The PDK used here is IHP SG13G2 with a modified .lib file: the timing, capacitance and power values were changed, while the .lef, .gds and wire RC files are unchanged. All results below are for the modified .lib, and differ from what the original PDK gives.

===== src/rtl/cpu_pkg.sv =====
// rtl/cpu_pkg.sv - shared RV32 core constants, control word type and ID/EX helpers
package cpu_pkg;

   localparam int XLEN = 32;

   localparam logic [6:0] R_TYPE     = 7'b0110011;
   localparam logic [6:0] I_TYPE_ALU = 7'b0010011;
   localparam logic [6:0] I_TYPE_LW  = 7'b0000011;
   localparam logic [6:0] S_TYPE     = 7'b0100011;
   localparam logic [6:0] SB_TYPE    = 7'b1100011;

   localparam logic [1:0] ALUOP_SUB   = 2'b00;
   localparam logic [1:0] ALUOP_ADD   = 2'b01;
   localparam logic [1:0] ALUOP_RTYPE = 2'b10;
   localparam logic [1:0] ALUOP_ITYPE = 2'b11;

   typedef struct packed {
      logic [1:0] ALUOp;
      logic       ALUSrc;
      logic       RegWrite;
      logic       MemtoReg;
      logic       MemRead;
      logic       MemWrite;
   } ctrl_t;

   localparam ctrl_t CTRL_BUBBLE = '{ALUOp: ALUOP_SUB, ALUSrc: 1'b0, RegWrite: 1'b0,
                                     MemtoReg: 1'b0, MemRead: 1'b0, MemWrite: 1'b0};

   typedef enum logic {RUN = 1'b0, PEND = 1'b1} flush_state_t;

   function automatic logic [31:0] sat_inc(input logic [31:0] v);
      return (&v) ? v : v + 32'd1;
   endfunction

endpackage


===== src/rtl/hazard_detect.sv =====
// rtl/hazard_detect.sv - combinational load-use hazard detection for the ID/EX boundary
module hazard_detect
   import cpu_pkg::*;
(
   input  logic       ex_mem_read,
   input  logic [4:0] ex_rd_addr,
   input  logic [4:0] id_rs1_addr,
   input  logic [4:0] id_rs2_addr,
   input  logic       mem_stall,
   output logic       luh,
   output logic       no_op,
   output logic       pc_write,
   output logic       ifid_write
);

   // Matches on address alone; whether the ID instruction really reads rs2 is not decoded here.
   assign luh = ex_mem_read && (ex_rd_addr != 5'd0) &&
                ((ex_rd_addr == id_rs1_addr) || (ex_rd_addr == id_rs2_addr));

   assign no_op      = luh;
   assign pc_write   = ~luh & ~mem_stall;
   assign ifid_write = ~luh & ~mem_stall;

endmodule


===== src/rtl/id_ex_stage.sv =====
// rtl/id_ex_stage.sv - ID/EX pipeline register with load-use bubbles and stall-safe flush; optional HAZARD_CNT_EN counters
module id_ex_stage
   import cpu_pkg::*;
(
   input  logic            clk_i,
   input  logic            rst_i,
   input  logic [1:0]      ALUOp_i,
   input  logic            ALUSrc_i,
   input  logic            RegWrite_i,
   input  logic            MemtoReg_i,
   input  logic            MemRead_i,
   input  logic            MemWrite_i,
   input  logic [XLEN-1:0] RS1data_i,
   input  logic [XLEN-1:0] RS2data_i,
   input  logic [XLEN-1:0] Imm_i,
   input  logic [9:0]      funct_i,
   input  logic [4:0]      RS1addr_i,
   input  logic [4:0]      RS2addr_i,
   input  logic [4:0]      RDaddr_i,
   input  logic            flush_i,
   input  logic            mem_stall_i,
   output logic            NoOp_o,
   output logic            PCWrite_o,
   output logic            IFIDWrite_o,
   output logic [1:0]      ALUOp_o,
   output logic            ALUSrc_o,
   output logic            RegWrite_o,
   output logic            MemtoReg_o,
   output logic            MemRead_o,
   output logic            MemWrite_o,
   output logic [XLEN-1:0] RS1data_o,
   output logic [XLEN-1:0] RS2data_o,
   output logic [XLEN-1:0] Imm_o,
   output logic [9:0]      funct_o,
   output logic [4:0]      RS1addr_o,
   output logic [4:0]      RS2addr_o,
   output logic [4:0]      RDaddr_o
`ifdef HAZARD_CNT_EN
   ,
   output logic [31:0]     luh_cnt_o,
   output logic [31:0]     flush_cnt_o,
   output logic [31:0]     stall_cnt_o
`endif
);

   ctrl_t        ctrl_q;
   flush_state_t state;
   logic         luh;
   logic         flush_req;

   hazard_detect u_hazard_detect (
      .ex_mem_read (ctrl_q.MemRead),
      .ex_rd_addr  (RDaddr_o),
      .id_rs1_addr (RS1addr_i),
      .id_rs2_addr (RS2addr_i),
      .mem_stall   (mem_stall_i),
      .luh         (luh),
      .no_op       (NoOp_o),
      .pc_write    (PCWrite_o),
      .ifid_write  (IFIDWrite_o)
   );

   assign flush_req = flush_i | (state == PEND);

   assign ALUOp_o    = ctrl_q.ALUOp;
   assign ALUSrc_o   = ctrl_q.ALUSrc;
   assign RegWrite_o = ctrl_q.RegWrite;
   assign MemtoReg_o = ctrl_q.MemtoReg;
   assign MemRead_o  = ctrl_q.MemRead;
   assign MemWrite_o = ctrl_q.MemWrite;

   // Bubbles zero the address fields too, so RDaddr_o = 0 can never re-raise luh.
   always_ff @(posedge clk_i or posedge rst_i) begin
      if (rst_i) begin
         ctrl_q    <= CTRL_BUBBLE;
         RS1data_o <= '0;
         RS2data_o <= '0;
         Imm_o     <= '0;
         funct_o   <= '0;
         RS1addr_o <= '0;
         RS2addr_o <= '0;
         RDaddr_o  <= '0;
         state     <= RUN;
      end else if (mem_stall_i) begin
         if (flush_i) state <= PEND;
      end else if (flush_req || luh) begin
         ctrl_q    <= CTRL_BUBBLE;
         RS1data_o <= '0;
         RS2data_o <= '0;
         Imm_o     <= '0;
         funct_o   <= '0;
         RS1addr_o <= '0;
         RS2addr_o <= '0;
         RDaddr_o  <= '0;
         state     <= RUN;
      end else begin
         ctrl_q    <= '{ALUOp: ALUOp_i, ALUSrc: ALUSrc_i, RegWrite: RegWrite_i,
                        MemtoReg: MemtoReg_i, MemRead: MemRead_i, MemWrite: MemWrite_i};
         RS1data_o <= RS1data_i;
         RS2data_o <= RS2data_i;
         Imm_o     <= Imm_i;
         funct_o   <= funct_i;
         RS1addr_o <= RS1addr_i;
         RS2addr_o <= RS2addr_i;
         RDaddr_o  <= RDaddr_i;
      end
   end

`ifdef HAZARD_CNT_EN
   always_ff @(posedge clk_i or posedge rst_i) begin
      if (rst_i) begin
         luh_cnt_o   <= '0;
         flush_cnt_o <= '0;
         stall_cnt_o <= '0;
      end else if (mem_stall_i) begin
         stall_cnt_o <= sat_inc(stall_cnt_o);
      end else if (flush_req) begin
         flush_cnt_o <= sat_inc(flush_cnt_o);
      end else if (luh) begin
         luh_cnt_o   <= sat_inc(luh_cnt_o);
      end
   end
`endif

endmodule


===== config.mk =====
export PLATFORM = ihp-sg13g2
export DESIGN_NAME = id_ex_stage
export DESIGN_NICKNAME = d
export VERILOG_FILES = /design/src/rtl/cpu_pkg.sv /design/src/rtl/hazard_detect.sv /design/src/rtl/id_ex_stage.sv
export SDC_FILE = /design/constraint.sdc
export NUM_CORES = 1
export LEC_CHECK = 0
export BUFFER_PORTS_ARGS = -buffer_cell sg13g2_buf_4
export CORE_MARGIN = 20
export CORE_UTILIZATION = 50
export CTS_CLUSTER_SIZE = 6
export DETAILED_ROUTE_END_ITERATION = 10
export LIB_FILES = /design/modified/sg13g2_stdcell_typ_1p20V_25C.lib
export PLACE_DENSITY = 0.82
export SLEW_MARGIN = 15
export SYNTH_ARGS = -nofsm -noshare
export SYNTH_HDL_FRONTEND = slang
export SYNTH_HIERARCHICAL = 1
export SYNTH_SLANG_ARGS = --single-unit

===== constraint.sdc =====
create_clock -name clk_i -period 2.6 [get_ports clk_i]
set_input_delay 0.78 -clock clk_i [delete_from_list [all_inputs] [get_ports clk_i]]
set_output_delay 0.78 -clock clk_i [all_outputs]
set_load 0.02 [all_outputs]

===== ihp-sg13g2_excerpts/config.mk =====
# From ihp-sg13g2/config.mk (excerpt)
# A value set with ?= is a default, which the design's own settings replace.
export DONT_USE_CELLS += \
sg13g2_lgcp_1 \
sg13g2_sighold \
sg13g2_slgcp_1 \
sg13g2_dfrbp_2
export IO_PLACER_V ?= Metal2
export IO_PLACER_H ?= Metal3
export MIN_ROUTING_LAYER    ?= Metal2
export MAX_ROUTING_LAYER    ?= Metal5

===== ihp-sg13g2_excerpts/tech.lef =====
# From ihp-sg13g2/lef/sg13g2_tech.lef (excerpt)
LAYER Metal1
  TYPE ROUTING ;
  DIRECTION HORIZONTAL ;
  PITCH 0.42 ;
  WIDTH 0.16 ;
END Metal1
LAYER Metal2
  TYPE ROUTING ;
  DIRECTION VERTICAL ;
  PITCH 0.48 ;
  WIDTH 0.20 ;
END Metal2
LAYER Metal3
  TYPE ROUTING ;
  DIRECTION HORIZONTAL ;
  PITCH 0.42 ;
  WIDTH 0.20 ;
END Metal3
LAYER Metal4
  TYPE ROUTING ;
  DIRECTION VERTICAL ;
  PITCH 0.48 ;
  WIDTH 0.20 ;
END Metal4
LAYER Metal5
  TYPE ROUTING ;
  DIRECTION HORIZONTAL ;
  PITCH 0.42 ;
  WIDTH 0.20 ;
END Metal5
# From ihp-sg13g2/lef/sg13g2_stdcell.lef (excerpt)
SITE CoreSite
  CLASS CORE ;
  SIZE 0.48 BY 3.78 ;
END CoreSite

===== ihp-sg13g2_excerpts/setRC.tcl =====
# From ihp-sg13g2/setRC.tcl (excerpt)
# kohm/um and pF/um, for estimates until the routed wires are extracted.
set_layer_rc -layer Metal2 -resistance 2.53519E-03 -capacitance 1.69121E-04
set_layer_rc -layer Metal3 -resistance 1.54329E-03 -capacitance 1.82832E-04
set_layer_rc -layer Metal4 -resistance 6.31424E-04 -capacitance 1.66454E-04
set_layer_rc -layer Metal5 -resistance 6.84051E-04 -capacitance 8.57431E-05
set_wire_rc -signal -resistance 2.07259E-03 -capacitance 1.73072E-04
set_wire_rc -clock -resistance 2.48603E-03 -capacitance 1.44812E-04

===== ihp-sg13g2_excerpts/modified/cells.lib =====
/* modified .lib (not the original values) */
/* Excerpt of the modified library that the flow read. It holds, for a selection of cell families,
   the type with the most total area after synthesis of the first run. Some cells of the worst setup
   path after layout of the first run are included. Some of that path's arcs have their delay table,
   with only the index points near the path's slews and loads. Where several tables fit an arc's
   edges, the slowest sets its delay; tables that set no delay on this path are left out. The other
   tables are samples, cut to their first index points. Other cells, attributes and tables are
   omitted. */
/* /design/modified/sg13g2_stdcell_typ_1p20V_25C.lib (modified) */
library (sg13g2_stdcell_typ_1p20V_25C) {
  delay_model : table_lookup;
  capacitive_load_unit (1,pf);
  leakage_power_unit : "1pW";
  time_unit : "1ns";
  voltage_unit : "1V";
  nom_voltage : 1.2;
  power_lut_template (POWER_7x7ds1) {
    variable_1 : input_transition_time;
    variable_2 : total_output_net_capacitance;
  }
  lu_table_template (TIMING_DELAY_7x7ds1) {
    variable_1 : input_net_transition;
    variable_2 : total_output_net_capacitance;
  }
  power_lut_template (passive_POWER_7x1ds1) {
    variable_1 : input_transition_time;
  }
  cell (sg13g2_a21oi_2) {
    area : 14.5152;
    cell_leakage_power : 151.104;
    pin (Y) {
      direction : "output";
      function : "!((A1*A2)+B1)";
      max_capacitance : 0.6;
      timing () {
        related_pin : "A1";
        timing_sense : negative_unate;
        timing_type : combinational;
        cell_rise (TIMING_DELAY_7x7ds1) {
          index_1 ("0.0186, 0.0966, 0.174");
          index_2 ("0.001, 0.0468, 0.078");
          values ( \
            "0.043543, 0.18209, 0.274382", \
            "0.0686439, 0.215111, 0.307872", \
            "0.0818444, 0.242781, 0.336709" \
          );
        }
      }
    }
    pin (A1) {
      direction : "input";
      capacitance : 0.00587117;
      rise_capacitance : 0.00581569;
      fall_capacitance : 0.00592664;
    }
    pin (A2) {
      direction : "input";
      capacitance : 0.00614108;
      rise_capacitance : 0.00623307;
      fall_capacitance : 0.00604909;
    }
    pin (B1) {
      direction : "input";
      capacitance : 0.00569651;
      rise_capacitance : 0.00583947;
      fall_capacitance : 0.00555355;
    }
  }
  cell (sg13g2_buf_16) {
    area : 45.36;
    cell_leakage_power : 1205.29;
    pin (X) {
      direction : "output";
      function : "A";
      max_capacitance : 4.8;
    }
    pin (A) {
      direction : "input";
      capacitance : 0.0177319;
      rise_capacitance : 0.0180292;
      fall_capacitance : 0.0174346;
    }
  }
  cell (sg13g2_buf_4) {
    area : 14.5152;
    pin (X) {
      direction : "output";
      function : "A";
      max_capacitance : 1.2;
      timing () {
        related_pin : "A";
        timing_sense : positive_unate;
        timing_type : combinational;
        cell_fall (TIMING_DELAY_7x7ds1) {
          index_1 ("0.0186, 0.0966, 0.174");
          index_2 ("0.001, 0.0936");
          values ( \
            "0.0530779, 0.107649", \
            "0.0848683, 0.140297", \
            "0.105846, 0.163048" \
          );
        }
      }
    }
    pin (A) {
      direction : "input";
      capacitance : 0.00385024;
      rise_capacitance : 0.00401357;
      fall_capacitance : 0.00368691;
    }
  }
  cell (sg13g2_dfrbpq_1) {
    area : 48.9888;
    cell_leakage_power : 433.939;
    pin (Q) {
      direction : "output";
      function : "IQ";
      max_capacitance : 0.3;
      timing () {
        related_pin : "CLK";
        timing_sense : non_unate;
        timing_type : rising_edge;
        cell_rise (TIMING_DELAY_7x7ds1) {
          index_1 ("0.0186, 0.0966");
          index_2 ("0.001, 0.0234");
          values ( \
            "0.142244, 0.201616", \
            "0.176434, 0.236329" \
          );
        }
      }
    }
    pin (CLK) {
      direction : "input";
      capacitance : 0.00238192;
      rise_capacitance : 0.00255364;
      fall_capacitance : 0.00218159;
      internal_power () {
        rise_power (passive_POWER_7x1ds1) {
          index_1 ("0.0186, 0.0966");
          values ( \
            "0.0119305, 0.0115133" \
          );
        }
      }
    }
    pin (D) {
      direction : "input";
      capacitance : 0.00122087;
      rise_capacitance : 0.0012122;
      fall_capacitance : 0.00122956;
    }
    pin (RESET_B) {
      direction : "input";
      capacitance : 0.00437453;
      rise_capacitance : 0.00438307;
      fall_capacitance : 0.00436741;
    }
    ff (IQ,IQN) {
      clear : "RESET_B'";
      clocked_on : "CLK";
      next_state : "D";
    }
  }
  cell (sg13g2_inv_1) {
    area : 5.4432;
    cell_leakage_power : 40.322;
    pin (Y) {
      direction : "output";
      function : "!(A)";
      max_capacitance : 0.3;
      timing () {
        related_pin : "A";
        timing_sense : negative_unate;
        timing_type : combinational;
        cell_rise (TIMING_DELAY_7x7ds1) {
          index_1 ("0.0186, 0.0966");
          index_2 ("0.001, 0.0234, 0.039");
          values ( \
            "0.013984, 0.0577299, 0.0871332", \
            "0.0270867, 0.0866177, 0.117193" \
          );
        }
      }
    }
    pin (A) {
      direction : "input";
      capacitance : 0.00240866;
      rise_capacitance : 0.00245213;
      fall_capacitance : 0.0023652;
    }
  }
  cell (sg13g2_nand2b_1) {
    area : 9.072;
    cell_leakage_power : 113.184;
    pin (Y) {
      direction : "output";
      function : "!(!A_N*B)";
      max_capacitance : 0.3;
      internal_power () {
        related_pin : "B";
        rise_power (POWER_7x7ds1) {
          index_1 ("0.0186, 0.0966, 0.174");
          index_2 ("0.001, 0.0234, 0.039");
          values ( \
            "0.0014667, 0.00157662, 0.00155781", \
            "0.00136284, 0.00148193, 0.00149927", \
            "0.00145644, 0.00143861, 0.00146488" \
          );
        }
      }
    }
    pin (A_N) {
      direction : "input";
      capacitance : 0.00228702;
      rise_capacitance : 0.00231754;
      fall_capacitance : 0.00225651;
    }
    pin (B) {
      direction : "input";
      capacitance : 0.00308588;
      rise_capacitance : 0.00320658;
      fall_capacitance : 0.00296518;
    }
  }
  cell (sg13g2_nand3_1) {
    area : 9.072;
    pin (Y) {
      direction : "output";
      function : "!(A*B*C)";
      max_capacitance : 0.3;
      timing () {
        related_pin : "A";
        timing_sense : negative_unate;
        timing_type : combinational;
        cell_fall (TIMING_DELAY_7x7ds1) {
          index_1 ("0.0186, 0.0966, 0.174");
          index_2 ("0.001, 0.0234");
          values ( \
            "0.0390973, 0.160416", \
            "0.0617843, 0.193202", \
            "0.0762135, 0.224573" \
          );
        }
      }
    }
    pin (A) {
      direction : "input";
      capacitance : 0.00293737;
      rise_capacitance : 0.00297405;
      fall_capacitance : 0.00290068;
    }
    pin (B) {
      direction : "input";
      capacitance : 0.00306968;
      rise_capacitance : 0.00317721;
      fall_capacitance : 0.00296215;
    }
    pin (C) {
      direction : "input";
      capacitance : 0.00303875;
      rise_capacitance : 0.00316226;
      fall_capacitance : 0.00291525;
    }
  }
  cell (sg13g2_nor2_2) {
    area : 10.8864;
    pin (Y) {
      direction : "output";
      function : "!(A+B)";
      max_capacitance : 0.3;
      timing () {
        related_pin : "B";
        timing_sense : negative_unate;
        timing_type : combinational;
        cell_fall (TIMING_DELAY_7x7ds1) {
          index_1 ("0.0186, 0.0966, 0.174");
          index_2 ("0.001, 0.0234");
          values ( \
            "0.020745, 0.0499909", \
            "0.040565, 0.0914023", \
            "0.0510109, 0.118507" \
          );
        }
      }
    }
    pin (A) {
      direction : "input";
      capacitance : 0.00446856;
      rise_capacitance : 0.00443335;
      fall_capacitance : 0.00450376;
    }
    pin (B) {
      direction : "input";
      capacitance : 0.00431533;
      rise_capacitance : 0.00442836;
      fall_capacitance : 0.00420228;
    }
  }
  cell (sg13g2_nor3_2) {
    area : 16.3296;
    cell_leakage_power : 165.282;
    pin (Y) {
      direction : "output";
      function : "!(A+B+C)";
      max_capacitance : 0.6;
      timing () {
        related_pin : "A";
        timing_sense : negative_unate;
        timing_type : combinational;
        cell_rise (TIMING_DELAY_7x7ds1) {
          index_1 ("0.0186, 0.0966");
          index_2 ("0.001, 0.0468");
          values ( \
            "0.0733114, 0.288239", \
            "0.0996349, 0.316965" \
          );
        }
      }
    }
    pin (A) {
      direction : "input";
      capacitance : 0.00443496;
      rise_capacitance : 0.00438431;
      fall_capacitance : 0.00448561;
    }
    pin (B) {
      direction : "input";
      capacitance : 0.00442889;
      rise_capacitance : 0.00442762;
      fall_capacitance : 0.00443015;
    }
    pin (C) {
      direction : "input";
      capacitance : 0.00429032;
      rise_capacitance : 0.00442223;
      fall_capacitance : 0.00415842;
    }
  }
  cell (sg13g2_o21ai_1) {
    area : 9.072;
    cell_leakage_power : 70.9184;
    pin (Y) {
      direction : "output";
      function : "!((A1+A2)*B1)";
      max_capacitance : 0.3;
      timing () {
        related_pin : "A1";
        timing_sense : negative_unate;
        timing_type : combinational;
        cell_rise (TIMING_DELAY_7x7ds1) {
          index_1 ("0.0186, 0.0966, 0.174");
          index_2 ("0.001, 0.0234, 0.039");
          values ( \
            "0.0721888, 0.241517, 0.357463", \
            "0.102976, 0.276515, 0.392766", \
            "0.122995, 0.306466, 0.423143" \
          );
        }
      }
      internal_power () {
        related_pin : "B1";
        rise_power (POWER_7x7ds1) {
          index_1 ("0.0186, 0.0966");
          index_2 ("0.001, 0.0234");
          values ( \
            "0.00155353, 0.00202463", \
            "0.00141284, 0.00180812" \
          );
        }
      }
    }
    pin (A1) {
      direction : "input";
      capacitance : 0.00350641;
      rise_capacitance : 0.00360275;
      fall_capacitance : 0.00341008;
    }
    pin (A2) {
      direction : "input";
      capacitance : 0.00347422;
      rise_capacitance : 0.00366864;
      fall_capacitance : 0.00327981;
    }
    pin (B1) {
      direction : "input";
      capacitance : 0.00333802;
      rise_capacitance : 0.0034316;
      fall_capacitance : 0.00324443;
    }
  }
  cell (sg13g2_or4_1) {
    area : 14.5152;
    cell_leakage_power : 94.3228;
    pin (X) {
      direction : "output";
      function : "(A+B+C+D)";
      max_capacitance : 0.3;
      timing () {
        related_pin : "A";
        timing_sense : positive_unate;
        timing_type : combinational;
        cell_rise (TIMING_DELAY_7x7ds1) {
          index_1 ("0.0186, 0.0966, 0.174");
          index_2 ("0.001, 0.0234, 0.039");
          values ( \
            "0.043232, 0.0878022, 0.116081", \
            "0.0708032, 0.115276, 0.143564", \
            "0.0898554, 0.135118, 0.163303" \
          );
        }
      }
    }
    pin (A) {
      direction : "input";
      capacitance : 0.00292427;
      rise_capacitance : 0.00293915;
      fall_capacitance : 0.00290939;
    }
    pin (B) {
      direction : "input";
      capacitance : 0.00282178;
      rise_capacitance : 0.00286144;
      fall_capacitance : 0.00278213;
    }
    pin (C) {
      direction : "input";
      capacitance : 0.00278476;
      rise_capacitance : 0.00284237;
      fall_capacitance : 0.00272716;
    }
    pin (D) {
      direction : "input";
      capacitance : 0.00269199;
      rise_capacitance : 0.00280982;
      fall_capacitance : 0.00257415;
    }
  }
  cell (sg13g2_xor2_1) {
    area : 14.5152;
    cell_leakage_power : 153.398;
    pin (X) {
      direction : "output";
      function : "(A^B)";
      max_capacitance : 0.3;
      timing () {
        related_pin : "B";
        timing_sense : positive_unate;
        timing_type : combinational;
        when : "!A";
        cell_fall (TIMING_DELAY_7x7ds1) {
          index_1 ("0.0186, 0.0966");
          index_2 ("0.001, 0.0234");
          values ( \
            "0.0769163, 0.134782", \
            "0.106569, 0.165807" \
          );
        }
      }
    }
    pin (A) {
      direction : "input";
      capacitance : 0.0053431;
      rise_capacitance : 0.00540669;
      fall_capacitance : 0.0052795;
    }
    pin (B) {
      direction : "input";
      capacitance : 0.00477612;
      rise_capacitance : 0.0048516;
      fall_capacitance : 0.00470064;
    }
  }
}

# results with the modified .lib
== Use of the excerpt's cells after synthesis of the first run ==
{| class="wikitable"
|+ Instances and area
! cell type !! number !! area of all instances (um^2)
|-
| dfrbpq_1 || 129 || 6,319.6
|-
| o21ai_1 || 130 || 1,179.4
|-
| nand2b_1 || 128 || 1,161.2
|-
| buf_16 || 13 || 589.7
|-
| buf_4 || 13 || 188.7
|-
| xor2_1 || 6 || 87.1
|-
| nor3_2 || 2 || 32.7
|-
| nand3_1 || 2 || 18.1
|-
| a21oi_2 || 1 || 14.5
|-
| or4_1 || 1 || 14.5
|-
| inv_1 || 2 || 10.9
|-
| nor2_2 || 1 || 10.9
|-
| other types (6) || 153 || 1,235.6
|-
| all cells || 581 || 10,862.8
|}

== Cell delays on the worst setup path of the routed design of the first run ==
With extracted wires. A load is pins plus wire; the timer also models wire resistance, so a delay can differ from the table's value at that load.

* Path kind: input to output
* Input arrival: 0.7800 ns

{| class="wikitable"
|+ Arc by arc
! cell type !! arc !! edges !! wire delay to the input (ns) !! input transition (ns) !! fanout !! load capacitance (pF) !! arc delay (ns)
|-
| buf_4 || A -> X || fall -> fall || 0.0001 || 0.0002 || 2 || 0.0103 || 0.0510
|-
| xor2_1 || B -> X || fall -> fall || 0.0001 || 0.0188 || 1 || 0.0063 || 0.0907
|-
| nor3_2 || A -> Y || fall -> rise || 0.0001 || 0.0624 || 1 || 0.0049 || 0.1064
|-
| nand3_1 || A -> Y || rise -> fall || 0.0000 || 0.0750 || 1 || 0.0081 || 0.0961
|-
| a21oi_2 || A1 -> Y || fall -> rise || 0.0001 || 0.0839 || 3 || 0.0265 || 0.1449
|-
| nor2_2 || B -> Y || rise -> fall || 0.0009 || 0.1385 || 2 || 0.0104 || 0.0713
|-
| buf_4 || A -> X || fall -> fall || 0.0001 || 0.0468 || 1 || 0.0235 || 0.0778
|}

* Arrival time: 1.4199 ns
* Required time: 1.8200 ns
* Slack: 0.4001 ns

# results with the modified .lib
==> results of run 1 <==
kinds of logic after synthesis:
| family | after synthesis | synth area share |
|---|---|---|
| flip-flops | 129 | 0.582 |
| XOR/XNOR | 10 | 0.0134 |
| AND/OR/NAND/NOR | 263 | 0.201 |
| AO/OA/AOI/OAI | 131 | 0.110 |
| buffers and inverters | 48 | 0.0944 |
metrics by stage:
step                hold slack (ns)  cells
finish                        0.266    931
global route                  0.278    931
CTS                           0.268    931
detailed placement            0.263    881
global placement              0.257    881
floorplan                     0.269    581
state kept, by name (all words and copies together) (netlist names):
signal,count
MemRead_o,1
RS2data_o,32
RegWrite_o,1
Imm_o,32
RS1addr_o,5
ALUOp_o,2
RS2addr_o,5
ALUSrc_o,1
RDaddr_o,5
MemWrite_o,1
funct_o,10
MemtoReg_o,1
RS1data_o,32
state,1
worst max-delay path, stage by stage:
cell and delay, ns:
buf_4 0.05, xor2_1 0.09, nor3_2 0.11, nand3_1 0.10, a21oi_2 0.14, nor2_2 0.07, buf_4 0.08
cell type report:
cell class | count | area share
timing repair buffer | 346 | 0.280
inverter | 2 | 0.000690
clock buffer | 49 | 0.0954
clock inverter | 1 | 0.000345
multi-input combinational | 404 | 0.223
sequential | 129 | 0.401
cell usage in the layout, fill, tap and decap left out, types with 2 or more instances in the layout:
cell / count
xnor2_1: 4
buf_8: 33
nand2b_1: 128
o21ai_1: 130
nand2_1: 128
nand3_1: 2
buf_16: 16
inv_1: 3
dfrbpq_1: 129
buf_1: 83
nor3_2: 2
buf_4: 262
xor2_1: 6
routing by layer:
layer,track usage,wire length (um),vias to the layer above
Metal5,0,0,-
Metal1,-,-,2691
Metal2,0.267,14800,2483
Metal3,0.158,11900,100
Metal4,0,706,0
worst min-delay path by stage:
stage | to | depth (start not counted)
after detailed placement | funct_o[7] | 2
after global routing | funct_o[6] | 2
after CTS | RS2data_o[21] | 2
after global placement | Imm_o[13] | 2
after floorplan | state | 2
final | Imm_o[24] | 2
where the power goes:
group	internal, mW	total (mW)	switching, mW
clock	1.24	1.93	0.698
sequential	3.10	3.16	0.0619
combinational	0.225	0.520	0.294
==> run metrics, run 1 <==
fraction of layout cells with a size suffix above 1 0.339; Max Fanout on Critical Path 3; Setup-failing EPs final 0; maxcap violations 0; crit path kind in -> out; number of global-route vias before repair 5565; WL final 27.4 mm; R2R Setup Slk 1.09 ns; reg-to-reg endpoint RS1data_o[27]; Initial Utilization 0.515; Critical R2R Launch RDaddr_o[4]; Layout area overhead 45.2%; Clock Root Buffer buf_8; Synth cell types 18; row count 38; number of buffers created by CTS 49; main flop type after synthesis dfrbpq_1; Reg area roughly 6300 um2; GRT Residual Overflow 0; Worst EP arrival 1.42 ns; post-CTS setup buffers 0; min-delay src Imm_o[24]; Clk pin slew, worst setup/hold paths 0.02 ns; Max IR drop VDD 6920 uV; die height 187 um; synth cell count leaders o21ai_1 (130), dfrbpq_1 (129), nand2_1 (128), nand2b_1 (128), buf_2 (14); Mapped Area 10900 um2; vias 5274; Critical Path Start Type primary input; dpl cell area 14300 um2; CP required 1.82 ns; Synth Warn # 4; most common cell in the netlist o21ai_1; CP Launch Point RS2addr_i[4]; outcome complete, but fails checks; Fin. Hold Viols 0; CP Capture Point PCWrite_o; Tightest Hold Check Type reg -> reg; io pins 263; Antenna Cells 0; GP Congestion a little over 0.6; PostCTS Resize Cnt 0; PortBufs 262; fin worst setup slack 0.400 ns; final period utilization 0.846; DR WL/cell slightly below 30 um; Rel. slew slack 0.925; Final Slew Violations 0; Crit. End Element output port; number of remaining DRC errors 0; clk sinks 129; Die ar. 35100 um2; failing checks max-fanout violations; max-fanout violation count 1; pwr/cell area 356 nW/um2; pre-CTS setup slack around 0.40 ns; Initial DRC Count between 200 and 300; fmax 455 MHz; Core Region 21100 um2; tap cells 0; RSZ-0062 raised after global routing false; clk_skew 0.00450 ns; CTS Hold Bufs 0; Mapped Cells 581; H-Tree Depth 5; Total GRT Usage 0.103; Die W approximately 190 um; Leak between 300 and 400 nW; Post-DP HPWL 22.0 mm; multi-input logic area 3520 um2; first-pass GRT wire length slightly above 40 mm; initial antenna violation count 0; post-route cell area 15800 um2; Seq cells post-synth 129; top cells by area, synth dfrbpq_1 (58%), o21ai_1 (11%), nand2b_1 (11%); number of nets in the layout about 1100; First-pass DRT Iterations 4; clock latency on the worst-skew pair 0.30 ns; Seq/Total Area, Yosys 0.582; largest net degree at the start of global routing 17; setup tns final 0 ns; top cell type by total area after synthesis dfrbpq_1; power after layout 5.61 mW; syn nets 713; Worst-Margin Slew between 0.15 and 0.2 ns; min Tclk post-route 2.20 ns; Via density 5.66; FILL cells 858; CTS tree built; Avg Cell Area, Syn about 19 um2; Reg2Reg Depth 9; post-synth top area share 0.582; clk buf depth 3; antenna-violating nets left 0; utilization after layout 0.748
(Power assumes the default switching activity.)
==> run 2: changes to the inputs <==
- CORE_UTILIZATION: 50 -> 45
- PLACE_DENSITY: 0.82 -> 0.78
- clock period: 2.6 -> 1.9 ns (I/O delays scaled with it)
# results with the modified .lib
==> run metrics, run 2 (same netlist as run 1, synthesis figures left out) <==
max-fanout violation count 1; Post-Layout Cell Count 941; FILL cells 1106; PortBufs ~260; most common cell after layout, fill and taps aside buf_4; Total GRT Usage 0.0941; Antenna Cells 0; tap cells 0; GRT Residual Overflow 0; Post-DP HPWL approximately 22 mm; Final Slew Violations 0; Worst-Margin Slew 0.183 ns; failing checks max-fanout violations; setup tns final 0 ns; Crit. End Element output port; CTS tree built; GP Congestion 0.629; fraction of layout cells with a size suffix above 1 0.344; Max Fanout on Critical Path 3; fmax between 500 and 600 MHz; Clk pin slew, worst setup/hold paths about 0.020 ns; Worst EP arrival 1.22 ns; Rel. slew slack 0.927; Via density 5.48; Core Region between 20000 and 25000 um2; H-Tree Depth 5; min Tclk post-route 1.79 ns; biggest regs Imm_o x32, RS1data_o x32, RS2data_o x32; DR WL/cell 28.7 um; clk buf depth 3; Layout area overhead 46.3%; pwr/cell area 483 nW/um2; PostCTS Resize Cnt 0; crit path kind in -> out; number of nets in the layout about 1100; Clock Root Buffer buf_8; number of global-route vias before repair 5569; maxcap violations 0; dpl cells 891; number of remaining DRC errors 0; final period utilization 0.943; number of buffers created by CTS 49; Fin. Hold Viols 0; DRT Metal2 WL 14.4 mm; Initial Utilization 0.463; clk_skew 0.00602 ns; power after layout 7.68 mW; Die ar. 38200 um2; R2R Setup Slk 0.54 ns; post-CTS setup buffers 0; Critical Path Start Type primary input; die height 195 um; Reg2Reg Depth 8; antenna-violating nets left 0; Tightest Hold Check Type reg -> reg; Leak 396 nW; first-pass GRT wire length 40.9 mm; initial antenna violation count 0; RSZ-0062 raised after global routing false; Max IR drop VDD 3980 uV; largest net degree at the start of global routing 17; WL Metal4 between 500 and 600 um; WL Metal3 12.1 mm; First-pass DRT Iterations 4; vias 5158; most frequent cells in the layout buf_4 (263), o21ai_1 (130), dfrbpq_1 (129); outcome complete, but fails checks; CTS Hold Bufs 0; WL final 27.0 mm; Initial DRC Count 224; clk sinks between 100 and 150; clock latency on the worst-skew pair 0.30 ns; Die W 195 um; Setup-failing EPs final 0; row count 40; io pins 263; CP required 1.33 ns; Worst Hold Depth 2; worst hold slack 0.262 ns
==> run 2: layer usage <==
metal / global-route usage / part of all wire
Metal2: 0.234 / 0.53
Metal3: 0.150 / 0.45
Metal4: 0.00209 / 0.019
Metal5: 0 / 0.000074
==> run 2: final timing paths <==
path,startpoint,endpoint
setup reg to reg,RDaddr_o[4],RS1data_o[21]
hold reg to reg,Imm_o[29],Imm_o[29]
max in group asynchronous,rst_i,RS1data_o[15]
hold / removal,Imm_o[29],Imm_o[29]
min in group asynchronous,rst_i,Imm_o[18]
setup / recovery,RS1addr_i[3],IFIDWrite_o
==> run 2: cell type report <==
class,instances,area [um2],share of cell area
Sequential cell,129,6320,0.398
Clock buffer,49,1500,0.0946
Inverter,2,12.7,0.000799
Multi-Input combinational cell,404,3520,0.221
Timing Repair Buffer,356,4530,0.285
Clock inverter,1,5.44,0.000342
==> run 2: report_power, final <==
part           internal (mW)  switching (mW)
Combinational          0.315           0.400
Clock                   1.69           0.957
Sequential              4.24          0.0829
Total                   6.24            1.44
==> run 2: per-stage QoR <==
| step | utilization | worst slack, ns | cell area (um2) |
|---|---|---|---|
| after detailed placement | 0.614 | 0.104 | 14400 |
| after floorplan | - | 0.231 | 10900 |
| after global placement | 0.614 | 0.107 | 14400 |
| after CTS | 0.678 | 0.101 | 15900 |
| final | 0.678 | 0.108 | 15900 |
| after global routing | 0.678 | 0.0258 | 15900 |
==> run 2: worst max-delay path: stages <==
cell and delay [ns]:
buf_4 0.05, xor2_1 0.09, nor3_2 0.11, nand3_1 0.09
a21oi_2 0.16, nor2_2 0.07, buf_4 0.08
